===== src/rtl/if_stage.sv =====
// Instruction-fetch stage: owns the fetch PC, issues in-order fetch requests,
// buffers returned instructions in a slot queue and hands them to decode.
module if_stage #(
  parameter logic [63:0] RESET_PC = 64'h0000_0000_8000_0000,
  parameter int unsigned DEPTH    = 4
) (
  input  logic        clk,
  input  logic        rst,
  input  logic        jump_valid,
  input  logic [63:0] jump_target,
  output logic        imem_req_valid,
  input  logic        imem_req_ready,
  output logic [63:0] imem_addr,
  input  logic        imem_rsp_valid,
  input  logic [31:0] imem_rdata,
  output logic        inst_valid,
  input  logic        id_ready,
  output logic [31:0] inst,
  output logic [63:0] inst_addr
);

  localparam int unsigned PTR_W = (DEPTH > 1) ? $clog2(DEPTH) : 1;
  localparam int unsigned CNT_W = PTR_W + 1;

  typedef enum logic [1:0] {
    SLOT_EMPTY,
    SLOT_PENDING,
    SLOT_READY
  } slot_state_e;

  logic [63:0]      pc;
  logic [63:0]      slot_addr  [DEPTH];
  logic [31:0]      slot_inst  [DEPTH];
  slot_state_e      slot_state [DEPTH];
  logic [PTR_W-1:0] alloc_ptr;
  logic [PTR_W-1:0] fill_ptr;
  logic [PTR_W-1:0] rd_ptr;
  logic [CNT_W-1:0] used;
  logic [CNT_W-1:0] drop_cnt;

  logic [CNT_W:0]   occupancy;
  logic [CNT_W-1:0] pending_cnt;
  logic [CNT_W:0]   inflight;
  logic [CNT_W-1:0] next_drop;
  logic [63:0]      jump_pc;
  logic             req_fire;
  logic             take;
  logic             drop_rsp;
  logic             fill_rsp;

  // Request, delivery and response classification for this cycle.
  always_comb begin
    occupancy      = {1'b0, used} + {1'b0, drop_cnt};
    imem_req_valid = ~jump_valid & (occupancy < (CNT_W+1)'(DEPTH));
    req_fire       = imem_req_valid & imem_req_ready;
    inst_valid     = (slot_state[rd_ptr] == SLOT_READY) & ~jump_valid;
    take           = inst_valid & id_ready;
    drop_rsp       = imem_rsp_valid & (drop_cnt != '0);
    fill_rsp       = imem_rsp_valid & (drop_cnt == '0) & (slot_state[fill_ptr] == SLOT_PENDING);
    imem_addr      = pc;
    inst           = slot_inst[rd_ptr];
    inst_addr      = slot_addr[rd_ptr];
    jump_pc        = jump_target & ~64'h3;
  end

  // Responses still owed by memory after a redirect; one arriving now is already accounted.
  always_comb begin
    pending_cnt = '0;
    for (int unsigned i = 0; i < DEPTH; i++) begin
      if (slot_state[PTR_W'(i)] == SLOT_PENDING) begin
        pending_cnt = pending_cnt + CNT_W'(1);
      end
    end
    inflight = {1'b0, pending_cnt} + {1'b0, drop_cnt};
    if (imem_rsp_valid && (inflight != '0)) begin
      next_drop = CNT_W'(inflight - (CNT_W+1)'(1));
    end else begin
      next_drop = CNT_W'(inflight);
    end
  end

  // PC, slot queue, pointers and stale-response counter.
  always_ff @(posedge clk or negedge rst) begin
    if (!rst) begin
      pc        <= RESET_PC;
      alloc_ptr <= '0;
      fill_ptr  <= '0;
      rd_ptr    <= '0;
      used      <= '0;
      drop_cnt  <= '0;
      for (int unsigned i = 0; i < DEPTH; i++) begin
        slot_state[PTR_W'(i)] <= SLOT_EMPTY;
        slot_addr[PTR_W'(i)]  <= '0;
        slot_inst[PTR_W'(i)]  <= '0;
      end
    end else if (jump_valid) begin
      pc        <= jump_pc;
      alloc_ptr <= '0;
      fill_ptr  <= '0;
      rd_ptr    <= '0;
      used      <= '0;
      drop_cnt  <= next_drop;
      for (int unsigned i = 0; i < DEPTH; i++) begin
        slot_state[PTR_W'(i)] <= SLOT_EMPTY;
      end
    end else begin
      if (drop_rsp) begin
        drop_cnt <= drop_cnt - CNT_W'(1);
      end
      if (fill_rsp) begin
        slot_inst[fill_ptr]  <= imem_rdata;
        slot_state[fill_ptr] <= SLOT_READY;
        fill_ptr             <= fill_ptr + PTR_W'(1);
      end
      if (req_fire) begin
        slot_addr[alloc_ptr]  <= pc;
        slot_state[alloc_ptr] <= SLOT_PENDING;
        alloc_ptr             <= alloc_ptr + PTR_W'(1);
        pc                    <= pc + 64'd4;
      end
      if (take) begin
        slot_state[rd_ptr] <= SLOT_EMPTY;
        rd_ptr             <= rd_ptr + PTR_W'(1);
      end
      used <= used + CNT_W'(req_fire) - CNT_W'(take);
    end
  end

endmodule


===== config.mk =====
export PLATFORM = asap7
export DESIGN_NAME = if_stage
export DESIGN_NICKNAME = d
export VERILOG_FILES = /design/src/rtl/if_stage.sv
export SDC_FILE = /design/constraint.sdc
export NUM_CORES = 1
export LEC_CHECK = 0
export ABC_AREA = 1
export BUFFER_PORTS_ARGS = -buffer_cell BUFx2_ASAP7_75t_R
export CAP_MARGIN = 20
export CELL_PAD_IN_SITES_DETAIL_PLACEMENT = 2
export CELL_PAD_IN_SITES_GLOBAL_PLACEMENT = 2
export CORE_AREA = 1 1 30.4 36.5
export CORNER = WC
export DETAILED_ROUTE_END_ITERATION = 10
export DIE_AREA = 0 0 31.4 37.5
export PLACE_DENSITY = 0.72
export SETUP_SLACK_MARGIN = 50.0
export SKIP_LAST_GASP = 1
export SLEW_MARGIN = 20
export SYNTH_ARGS = -nofsm -noshare
export SYNTH_HDL_FRONTEND = slang
export SYNTH_SLANG_ARGS = --single-unit

===== constraint.sdc =====
# times in ps, capacitances in fF
create_clock -name clk -period 840 [get_ports clk]
set_input_delay 42 -clock clk [delete_from_list [all_inputs] [get_ports clk]]
set_output_delay 42 -clock clk [all_outputs]
set_load 5 [all_outputs]

=== After elaboration in Yosys (flattened, before gate mapping) ===
Cells that the tools add are included.

* Register bits: 468
* Latch bits: 0
* Bits in writable memories: 0
* Memory bits (read-only): 0
* Input port bits: 102
* Output and inout bits: 162
* Word-level logic and storage cells: 122
* Memories: 0

* Add/sub/neg operators: 13
* Multiply operators: 0
* Divide/modulo/power cells: 0
* Magnitude comparators: 7
* Equality and inequality tests: 6
* Shift operators: 0
* Mux-type cells: 46
* Bitwise logic cells: 19
* Reductions and logical operators: 13

{| class="wikitable"
|+ Operator list
! kind !! count
|-
| $mux 64 || 5
|-
| $bwmux 256 || 1
|-
| $bmux 64 s2 || 1
|-
| $bwmux 128 || 1
|-
| $demux 64 s2 || 1
|-
| $mux 32 || 3
|-
| $add 64x3->64 const B || 1
|-
| $bmux 32 s2 || 1
|-
| $demux 32 s2 || 1
|-
| $mux 8 || 6
|-
| $mux 2 || 13
|-
| $mux 3 || 7
|-
| $demux 2 s2 || 3
|-
| $eq 2x1->1 const B || 5
|-
| $add 3x1->3 const B || 3
|-
| $ge 3x3->1 const B || 3
|-
| $lt 3x1->1 const B || 3
|-
| $not 2->3 || 3
|-
| $add 3x3->4 || 2
|-
| $and 4x4->4 || 2
|-
| $and 8x8->8 || 1
|-
| $bmux 2 s2 || 2
|-
| $not 4->4 || 2
|-
| $not 8->8 || 1
|-
| other kinds (16) || 33
|}

=== Depth between registers and ports, before layout ===
Gate-level depths: netlist (run 1).

* Depth after elaboration: 15
* Gate-level depth with buffers: 14
* Depth with buffers taken out: 14

=== Least setup slack after synthesis (run 1) ===
Ideal clock, no wire load.

* Path kind: register to register
* Start: register slot_state[4] in the netlist's numbering
* End: register drop_cnt[2]
* Library setup time: 36.2 ps
* Arrival time: 580.1 ps
* Required time: 803.8 ps
* Slack: 223.7 ps
* Stages on the path, launching flop included: 14
* Buffers on the path: 0
* Cells stage by stage: DFFASRHQNx1 INVx1 NAND2x1 NAND2x1 AOI21x1 OAI21x1 XNOR2x2 FAx1 AOI21x1 NAND3x1 INVx1 NAND2x1 NAND2x1 AOI21x1

* Cells in the longest elaborated chain, start to end: 11

{| class="wikitable"
|+ RTL lines
! item !! RTL line !! source
|-
| from (decl) || 34 || <nowiki>slot_state_e slot_state [DEPTH];</nowiki>
|-
| from (signal, indexed assignment) || 92 || <nowiki>slot_state[PTR_W'(i)] <= SLOT_EMPTY;</nowiki>
|-
| from (signal, indexed assignment) || 104 || <nowiki>slot_state[PTR_W'(i)] <= SLOT_EMPTY;</nowiki>
|-
| from (signal, indexed assignment) || 112 || <nowiki>slot_state[fill_ptr] <= SLOT_READY;</nowiki>
|-
| $eq 2x1->1 (*) || 70 || <nowiki>if (slot_state[PTR_W'(i)] == SLOT_PENDING) begin</nowiki>
|-
| $mux 3 (*) || 70 ||
|-
| $add 3x1->3 || 71 || <nowiki>pending_cnt = pending_cnt + CNT_W'(1);</nowiki>
|-
| $mux 3 (*) || 70 ||
|-
| $add 3x1->3 || 71 ||
|-
| $mux 3 (*) || 70 ||
|-
| $add 3x3->4 (*) || 74 || <nowiki>inflight = {1'b0, pending_cnt} + {1'b0, drop_cnt};</nowiki>
|-
| branches (longest 2 deep; another with $sub 3x1->3) || -- ||
|-
| $mux 3 (*) || 75 || <nowiki>if (imem_rsp_valid && (inflight != '0)) begin</nowiki>
|-
| $mux 3 (*) || 96 || <nowiki>end else if (jump_valid) begin</nowiki>
|-
| to (signal assigned) || 102 || <nowiki>drop_cnt <= next_drop;</nowiki>
|-
| to (signal assigned) || 108 || <nowiki>drop_cnt <= drop_cnt - CNT_W'(1);</nowiki>
|-
| to (decl) || 39 || <nowiki>logic [CNT_W-1:0] drop_cnt;</nowiki>
|}

Mark *: on every way between the ends.
A chain may end at the register's enable or synchronous reset.

=== Worst setup path in the final report (run 1) ===
* Start: register drop_cnt[0]
* End: register pc[42], in the netlist imem_addr[42]

* Cells in the longest elaborated chain, start to end: 5

{| class="wikitable"
|+ RTL lines
! item !! RTL line !! source
|-
| $add 3x3->4 || 53 || <nowiki>occupancy = {1'b0, used} + {1'b0, drop_cnt};</nowiki>
|-
| $lt 4x3->1 || 54 || <nowiki>imem_req_valid = ~jump_valid & (occupancy < (CNT_W+1)'(DEPTH));</nowiki>
|-
| $and 1x1->1 || 54 ||
|-
| $and 1x1->1 || 55 || <nowiki>req_fire = imem_req_valid & imem_req_ready;</nowiki>
|-
| $reduce_bool 2->1 (no source line) || -- ||
|-
| to (signal assigned) || 97 || <nowiki>pc <= jump_pc;</nowiki>
|-
| to (signal assigned) || 119 || <nowiki>pc <= pc + 64'd4;</nowiki>
|-
| to (decl) || 31 || <nowiki>logic [63:0] pc;</nowiki>
|}

Every way passes these cells.

==> summary.txt, run 1 <==
First-pass DRT Iterations -> 4
Post-Synthesis Cells -> 2543
LEAKAGE -> 4225 nW
Place WS -> 145.1 ps
worst hold path class -> input pin to flop
Final setup viols -> 0
NetSw -> 0.0006215 W
startpoint types -> flop
die height -> 37.50 um
n_diodes -> 0
WL M3 -> 5553 um
critical path required time -> 945 ps
Overall Power -> 0.001661 W
CTS Buf Count -> 28
relative slew slack -> 0.2361
switching fraction of total power -> 0.3743
CP Data Arrival Time -> 828 ps
clk slew on worst S/H paths -> 25 ps
Worst-Skew Late Latency -> 149 ps
num ports -> 264
hold path cells -> 6
wire length per cell -> 2.738 um
GR Overflow Total -> 0
port bufs -> 257
M4 WL -> 767 um
clock buffer depth -> 3
Synth cell types -> 48
WS Path Type -> flop to flop
Clock Sinks -> 458
Vias -> 26904
asr flop ratio synth -> 1.000
Slew Limit Fails -> 0
core area -> 1037 sq um
worst-path maximum fanout -> 26
Final period util -> 0.8605
max frequency -> 1383 MHz
most used flip-flop cell after synthesis -> DFFASRHQNx1
Initial Utilization -> 0.3468
combinational power share -> 0.363
Final Hold Violating Endpoints -> 0
Final Skew -> 18.47 ps
NumNets Final -> 3564
worst slew pin tran -> 244.5 ps
post-synth top area share -> 0.4827
first-pass GRT wire length -> 15710 um
PwrDens -> 3861 nW/um^2
#FFs+latches synth -> 458
endpoint class of the critical path -> flop
fraction of layout cells with a size suffix above 1 -> 0.2511
DRC violations left -> 0
Syn Area/Cell -> 0.1414 sq um
VDD IR max -> 1.656 mV
Final HPWL DP -> 6563 um
pin count of the biggest net entering global routing -> 97
vias in the first global route -> 27023
maximum capacitance violations -> 0
R2R cell count -> 10
Via density -> 7.063
setup ws final -> 117.1 ps
proportion of power drawn by flip-flops and latches -> 0.394
die area -> 1178 sq um
synth warn -> 1
status -> completed
Routed Antenna Nets -> 0
area delta synth->final -> 19.59%
cell-internal power -> 0.001035 W
clk root buf -> BUFx8
post-synthesis cell area -> 359.7 sq um
Period minus WS final -> 722.9 ps
top area cells in the synthesized netlist -> DFFASRHQNx1, NOR2x1, AO21x1, INVx1, AO22x1
TritonCTS clock tree -> built
largest area contributor in the netlist -> DFFASRHQNx1
row count -> 131
Detailed Route Iter0 Violations -> 686
H-tree levels -> 1
Die X-Extent -> 31.40 um
Final GP Congestion -> 0.5528
Total GRT Usage -> 0.1050
Seq/Total Area, Yosys -> 0.4827
Fin Setup TNS -> 0 ps
Routed WL -> 10430 um
M2 wire length -> 3902 um
Clock power frac -> 0.243
unrepaired setup endpoints after global routing -> false
==> path summary, 6_finish.rpt <==
path	slack, ps	end	from
hold / removal	8	imem_addr[62]	jump_target[62]
max in group asynchronous	685	slot_addr[119]	rst
setup / recovery	117	imem_addr[42]	drop_cnt[0]
setup reg to reg	117	imem_addr[42]	drop_cnt[0]
min in group asynchronous	24	slot_addr[147]	rst
hold reg to reg	101	slot_addr[233]	slot_addr[233]
==> cells in the final DEF, fill, tap and decap left out, types with 8 or more instances in the layout <==
| master | instances |
|---|---|
| BUFx2 | 601 |
| XOR2x2 | 33 |
| TIEHIx1 | 458 |
| AO21x1 | 381 |
| BUFx5 | 12 |
| INVx2 | 8 |
| INVx5 | 8 |
| AOI21x1 | 16 |
| NAND2x1 | 38 |
| INVx3 | 10 |
| AO221x1 | 108 |
| AND2x2 | 25 |
| AOI22x1 | 15 |
| NAND2x2 | 10 |
| BUFx6f | 9 |
| NOR2x1 | 443 |
| OA21x2 | 13 |
| BUFx3 | 9 |
| BUFx16f | 29 |
| INVx1 | 454 |
| OAI21x1 | 33 |
| NOR2x2 | 8 |
| DFFASRHQNx1 | 458 |
| AND3x1 | 30 |
| AO22x1 | 129 |
| AO21x2 | 51 |
==> metrics by stage <==
stage / util / hold slack [ps] / instances / cell area, sq um
3_5_place_dp: 0.3771 / 75.89 / 3413 / 391.1
4_1_cts: 0.4120 / 0.05643 / 3794 / 427.3
6_report: 0.4148 / 7.793 / 3809 / 430.2
3_3_place_gp: 0.3771 / 75.28 / 3413 / 391.1
5_1_grt: 0.4148 / 0.1695 / 3809 / 430.2
2_1_floorplan: - / -0.8424 / 3003 / 379.8
==> registers in the layout (all words and copies together), names as in the netlist <==
register	flops
alloc_ptr	2
drop_cnt	3
fill_ptr	2
imem_addr	62
rd_ptr	2
slot_addr	248
slot_inst	128
slot_state	8
used	3
==> power groups by stage <==
stage | logic, W | registers (W) | clock network [W]
CTS | 0.000600 | 0.000656 | 0.000409
global route | 0.000633 | 0.000662 | 0.000425
floorplan | 0.000479 | 0.000620 | 0
detailed placement | 0.000566 | 0.000665 | 0
global placement | 0.000556 | 0.000662 | 0
finish | 0.000603 | 0.000655 | 0.000403
==> synth_stat cells (6+ instances only) <==
cell type / instances
OR3x1: 6
NAND2x2: 10
BUFx4f: 11
AND3x2: 6
DFFASRHQNx1: 458
OAI21x1: 33
BUFx2: 110
AND3x1: 30
NAND2x1: 38
OR4x1: 6
AO22x1: 129
AO21x1: 381
NAND3x1: 7
AND2x2: 25
AO221x1: 108
AOI21x1: 16
AOI22x1: 15
XOR2x2: 33
BUFx12f: 16
AO21x2: 51
NOR2x2: 8
BUFx6f: 18
BUFx3: 58
OA21x2: 13
INVx2: 9
NOR2x1: 443
INVx1: 454
==> area by class of cell <==
class                      count  area (sq um)
timing repair buffer         640         49.97
clock inverter                13         1.618
sequential                   458         173.6
clock buffer                  38         10.38
fill                        6449         607.0
multi-input combinational   1394         143.3
tie                          462         20.21
tap                          328         9.564
inverter                     476         21.53
==> routing by layer <==
layer	track usage	vias up	share of wire
M5	0.01414	0	0.020
M2	0.2356	15803	0.37
M3	0.2398	1355	0.53
M4	0.01679	213	0.074
M7	0	-	0
M1	-	9533	-
M6	0	0	0
==> cells by family after synthesis <==
family / count (synthesis) / share of synthesized area
other cells: 2 / 0.0002432
xor+xnor: 38 / 0.01706
compound gates: 753 / 0.2261
simple gates: 600 / 0.1536
fa+ha+maj: 3 / 0.001500
flops: 458 / 0.4827
buf+inv: 689 / 0.1188
==> worst max-delay path, cell delays in order (launching register included) <==
cell and delay, ps:
DFFASRHQNx1 121, OR2x2 49, MAJx2 39, AND4x1 45, NAND2x2 73, AND2x2 132
BUFx2 91, AOI22x1 26, BUFx2 42, OAI21x1 11, BUFx2 35
==> timing repair <==
item / in CTS / in global routing
hold buffers: 330 / 6
hold endpoints to repair: 263 / 13
setup buffers: 0 / 0
Note: power is estimated with default switching activity, not from simulation.
==> run 2: changes to the inputs <==
--- a/config.mk
+++ b/config.mk
@@ -14,7 +14,7 @@
 export CORNER = WC
 export DETAILED_ROUTE_END_ITERATION = 10
 export DIE_AREA = 0 0 31.4 37.5
-export PLACE_DENSITY = 0.72
+export PLACE_DENSITY = 0.75
 export SETUP_SLACK_MARGIN = 50.0
 export SKIP_LAST_GASP = 1
 export SLEW_MARGIN = 20
==> constraint.sdc (replaced) <==
# times in ps, capacitances in fF
create_clock -name clk -period 610 [get_ports clk]
set_input_delay 30.5 -clock clk [delete_from_list [all_inputs] [get_ports clk]]
set_output_delay 30.5 -clock clk [all_outputs]
set_load 5 [all_outputs]
==> summary.txt, run 2 (synthesis gave the netlist of run 1 again) <==
startpoint types -> flop
CP Data Arrival Time -> 698 ps (-130 ps)
n_diodes -> 0 (unchanged)
Final GP Congestion -> 0.5601 (+1.3%)
fraction of layout cells with a size suffix above 1 -> 0.2949 (+0.04383)
H-tree levels -> 1 (unchanged)
max frequency -> 1712 MHz (+24%)
maximum capacitance violations -> 0 (unchanged)
NumNets Final -> 3719 (+4.3%)
clk slew on worst S/H paths -> 25 ps (about the same)
worst-path maximum fanout -> 8 (-69%)
largest register by flop count -> slot_addr
TritonCTS clock tree -> built
unrepaired setup endpoints after global routing -> true
Final Skew -> 17.74 ps (-0.7227 ps)
LEAKAGE -> 4755 nW (+13%)
WS Path Type -> flop to flop
max reg flops -> 248 (unchanged)
Period minus WS final -> 584.0 ps (-138.8 ps)
Fin Setup TNS -> 0 ps (unchanged)
clk root buf -> BUFx8
num ports -> 264 (unchanged)
GR Overflow Total -> 0 (unchanged)
endpoint class of the critical path -> flop
Routed Antenna Nets -> 0 (unchanged)
Detailed Route Iter0 Violations -> 613 (-11%)
row count -> 131 (unchanged)
leading cell types in the layout, fill and taps excluded -> BUFx2, DFFASRHQNx1, TIEHIx1
Worst-Skew Late Latency -> 149 ps (about the same)
Layout Cells excl Fill -> 3963 (+4.0%)
worst slew pin tran -> 233.2 ps (-11.21 ps)
clock buffer depth -> 3 (unchanged)
PwrDens -> 5246 nW/um^2 (+36%)
Initial Utilization -> 0.3468 (unchanged)
CTS Buf Count -> 28 (unchanged)
Vias -> 28149 (+4.6%)
core area -> 1037 sq um (unchanged)
worst hold path class -> input pin to flop
FILL cells -> 6525 (+1.2%)
Slew Limit Fails -> 0 (unchanged)
Total GRT Usage -> 0.1127 (+0.007748)
Via density -> 7.103 (+0.56%)
area delta synth->final -> 24.43%
port bufs -> 257 (unchanged)
pin count of the biggest net entering global routing -> 66 (-32%)
wire length per cell -> 2.893 um (+5.7%)
Final Hold Violating Endpoints -> 0 (unchanged)
first-pass GRT wire length -> 16620 um (+5.8%)
First-pass DRT Iterations -> 6 (+2)
Routed WL -> 11470 um (+10%)
Die X-Extent -> 31.40 um (unchanged)
Final period util -> 0.9574 (+0.09688)
Clock Sinks -> 458 (unchanged)
relative slew slack -> 0.2711 (+0.03503)
Final HPWL DP -> 6955 um (+6.0%)
die height -> 37.50 um (unchanged)
placed insts -> 3500 (+2.5%)
most common cell after layout, fill and taps aside -> BUFx2
VDD IR max -> 2.375 mV (+43%)
status -> completed
DRC violations left -> 0 (unchanged)
die area -> 1178 sq um (unchanged)
vias in the first global route -> 27335 (+1.2%)
critical path required time -> 724 ps (-221 ps)
Final setup viols -> 0 (unchanged)
run 2: critical path, cell delays in order (launching register included):
cell and delay (ps):
DFFASRHQNx1 114, BUFx2 46, AND2x6 45, AO22x1 47
NOR2x1 28, NAND3x1 34, XOR2x2 62, NOR2x1 22
FAx1 33, INVx1 31, NAND2x1 22, AND2x2 31
OA21x2 31
run 2: area by class of cell:
class	count	area [sq um]	area share
Sequential cell	458	173.6	0.3879
Multi-Input combinational cell	1394	144.5	0.3230
Timing Repair Buffer	795	66.34	0.1482
Inverter	476	21.59	0.04825
Tie cell	462	20.21	0.04515
Clock buffer	43	11.08	0.02476
Tap cell	328	9.564	0.02137
Clock inverter	7	0.6124	0.001368
run 2: final timing paths:
kind                                 from              to  slack, ps  cells past startpoint
min reg2reg                slot_addr[205]  slot_addr[205]        102                      2
max in group asynchronous             rst  slot_addr[103]        484                      5
max reg2reg                     rd_ptr[1]         used[2]         26                     12
max                             rd_ptr[1]         used[2]         26                     12
min in group asynchronous             rst  slot_addr[141]         17                      5
min                        imem_rsp_valid     drop_cnt[0]         12                      6
run 2: repair_timing:
| action | 4_1_cts | 5_1_grt |
|---|---|---|
| cloned | 9 | 4 |
| setup buffers | 36 | 14 |
| hold endpoints to repair | 267 | 2 |
| setup endpoints to repair | 451 | 390 |
| pin swaps | 38 | 21 |
| hold buffers | 348 | 2 |
run 2: routing by layer:
layer	track usage	up-vias	wire length [um]
M6	0	0	0
M4	0.01776	214	924
M2	0.2445	16525	4016
M5	0.01730	0	241
M1	-	9842	-
M3	0.2630	1568	6284
M7	0	-	0
run 2: power by group:
group	switching [W]	internal, W
Combinational	0.000535	0.000381
Sequential	0.0000786	0.000790
Clock	0.000257	0.000302
run 2: through the flow:
step	hold slack [ps]	cell area [sq um]	utilization	setup slack, ps	total power [W]
after floorplan	-12.34	379.8	-	-5.053	0.001512
after global placement	58.96	398.0	0.3837	7.022	0.001697
after detailed placement	59.48	398.3	0.3841	-13.61	0.001716
after CTS	0.07053	443.3	0.4274	21.56	0.002329
after global routing	0.2105	447.6	0.4315	4.082	0.002422
final	11.77	447.6	0.4315	25.97	0.002348
==> run 3: changes to the inputs <==
--- a/config.mk
+++ b/config.mk
@@ -14,7 +14,8 @@
 export CORNER = WC
 export DETAILED_ROUTE_END_ITERATION = 10
 export DIE_AREA = 0 0 31.4 37.5
-export PLACE_DENSITY = 0.75
+export GPL_TIMING_DRIVEN = 0
+export PLACE_DENSITY = 0.72
 export SETUP_SLACK_MARGIN = 50.0
 export SKIP_LAST_GASP = 1
 export SLEW_MARGIN = 20
==> constraint.sdc (replaced) <==
# times in ps, capacitances in fF
create_clock -name clk -period 615 [get_ports clk]
set_input_delay 30.75 -clock clk [delete_from_list [all_inputs] [get_ports clk]]
set_output_delay 30.75 -clock clk [all_outputs]
set_load 5 [all_outputs]
==> summary.txt, run 3 (synthesis gave the netlist of run 1 again) <==
TritonCTS clock tree -> built
First-pass DRT Iterations -> 5 (-1)
R2R cell count -> 13 (+1)
fraction of layout cells with a size suffix above 1 -> 0.3273 (+0.03240)
H-tree levels -> 1 (unchanged)
max incr delay on CP -> 109 ps (-5 ps)
worst-path maximum fanout -> 6 (-2)
Clock Sinks -> 458 (unchanged)
GR Overflow Total -> 0 (unchanged)
Final Core Density -> 0.4503 (+0.01880)
worst-case hold path end point -> imem_addr[31]
Final Hold Violating Endpoints -> 0 (unchanged)
Crit-path slowest cell -> DFFASRHQNx1
leading cell types in the layout, fill and taps excluded -> BUFx2, DFFASRHQNx1, TIEHIx1
Slew Limit Fails -> 0 (unchanged)
die height -> 37.50 um (unchanged)
hold path cells -> 5 (-1)
max frequency -> 1673 MHz (-2.3%)
Routed WL -> 12140 um (+5.9%)
critical path required time -> 729 ps (+5 ps)
CP Data Arrival Time -> 712 ps (+14 ps)
critical path, cell by cell -> BUFx3 -> BUFx6f -> NOR2x2 -> AO221x1 -> NOR2x1 -> NAND3x1 -> XOR2x2 -> NOR2x1 -> FAx1 -> INVx1 -> NAND2x1 -> AND2x2 -> OA21x2
Worst-Skew Late Latency -> 149 ps (about the same)
startpoint types -> flop
relative slew slack -> 0.5331 (+0.2620)
die area -> 1178 sq um (unchanged)
Die X-Extent -> 31.40 um (unchanged)
CTS Buf Count -> 28 (unchanged)
min-delay src -> jump_target[31]
vias in the first global route -> 28094 (+2.8%)
Via density -> 7.126 (+0.32%)
WS Path Type -> flop to flop
internal reg-to-reg setup slack -> 17 ps (-9 ps)
delay-heaviest family, CP -> simple AND/OR/NAND/NOR gates
row count -> 131 (unchanged)
Routed Antenna Nets -> 0 (unchanged)
Period minus WS final -> 597.7 ps (+13.69 ps)
Detailed Route Iter0 Violations -> 531 (-13%)
LEAKAGE -> 5440 nW (+14%)
DRC violations left -> 0 (unchanged)
clk slew on worst S/H paths -> 26 ps (about the same)
Final period util -> 0.9719 (+0.01448)
endpoint class of the critical path -> flop
unrepaired setup endpoints after global routing -> true
port bufs -> 256 (-0.39%)
Final GP Congestion -> 0.5765 (+2.9%)
core area -> 1037 sq um (unchanged)
Vias -> 29137 (+3.5%)
clk root buf -> BUFx8
worst slew pin tran -> 149.4 ps (-83.85 ps)
status -> completed
Critical R2R Launch -> rd_ptr[0]
num ports -> 264 (unchanged)
Final Skew -> 17.24 ps (-0.5009 ps)
maximum capacitance violations -> 0 (unchanged)
most common cell after layout, fill and taps aside -> BUFx2
VDD IR max -> 2.507 mV (+5.5%)
Fin Setup TNS -> 0 ps (unchanged)
Initial Utilization -> 0.3468 (unchanged)
PwrDens -> 5048 nW/um^2 (-3.8%)
Buf/Inv on CP -> 3 (+1)
Final HPWL DP -> 8176 um (+18%)
clock buffer depth -> 3 (unchanged)
Total GRT Usage -> 0.1207 (+0.008009)
max reg flops -> 248 (unchanged)
wire length per cell -> 2.968 um (+2.6%)
FILL cells -> 6684 (+2.4%)
RR Endpoint -> used[2]
Final setup viols -> 0 (unchanged)
hold_ws -> 10.53 ps (-1.236 ps)
worst hold path class -> input pin to flop
area delta synth->final -> 29.84%
largest register by flop count -> slot_addr
Crit path top cell by count -> NOR2x1
NumNets Final -> 3843 (+3.3%)
n_diodes -> 0 (unchanged)
first-pass GRT wire length -> 17560 um (+5.7%)
pin count of the biggest net entering global routing -> 59 (-11%)
## run 3: cell count changes in the layout (fill, tap and decap cells not counted), sizes merged
cell	previous run	this run
INV	483	489
BUF	838	958
## run 3: worst max-delay path by stage
| stage | start | end | cells past startpoint |
|---|---|---|---|
| 6_report | rd_ptr[0] | used[2] | 13 |
| 5_1_grt | slot_state[6] | drop_cnt[2] | 13 |
| 4_1_cts | slot_state[6] | drop_cnt[2] | 13 |
| 3_5_place_dp | slot_state[4] | drop_cnt[2] | 13 |
| 3_3_place_gp | rst | imem_addr[31] | 1 |
| 2_1_floorplan | slot_state[4] | drop_cnt[2] | 13 |
## run 3: power breakdown
group          switching [W]  internal (W)
combinational       0.000562      0.000407
clock               0.000259      0.000284
sequential         0.0000567      0.000783
## run 3: layout make-up
class	count	area, sq um	share of cell area
multi-input combinational	1394	145.2	0.3109
buffer	213	25.92	0.05550
tie	462	20.21	0.04327
timing repair buffer	706	59.47	0.1273
inverter	476	21.65	0.04636
tap	328	9.564	0.02048
clock inverter	13	1.064	0.002279
clock buffer	39	10.32	0.02210
sequential	458	173.6	0.3717
## run 3: tightest hold or removal path: cells and delay by family
| family | cells | cell delay, ps |
|---|---|---|
| AOI/OAI and AO/OA | 1 | 36 |
| buffers and inverters | 3 | 79 |
| and+or+nand+nor | 1 | 36 |
## run 3: repair_timing
| item | in CTS | in global routing |
|---|---|---|
| pin swaps | 17 | 45 |
| endpoints found under the setup margin | 295 | 192 |
| cloned | 3 | 9 |
| endpoints found under the hold margin | 306 | 1 |
| setup buffers | 42 | 35 |
| hold buffers | 351 | 1 |
## run 3: per-layer routing
layer | vias up | global-route usage | routed length (um)
M1 | 10093 | - | -
M3 | 1507 | 0.2772 | 6545
M4 | 224 | 0.02041 | 828
M5 | 2 | 0.02165 | 289
M7 | - | 0.0007553 | 8
M2 | 17309 | 0.2628 | 4466
M6 | 2 | 0 | 0
## run 3: per-stage QoR
step / instances / cell area, sq um / setup WS, ps / power [W]
CTS: 4044 / 457.7 / 18.24 / 0.002342
floorplan: 3003 / 379.8 / -0.05251 / 0.001500
detailed placement: 3596 / 411.9 / -40.89 / 0.001729
global route: 4089 / 467.1 / -5.495 / 0.002433
global placement: 3587 / 408.1 / -1351 / 0.001720
finish: 4089 / 467.1 / 17.28 / 0.002358
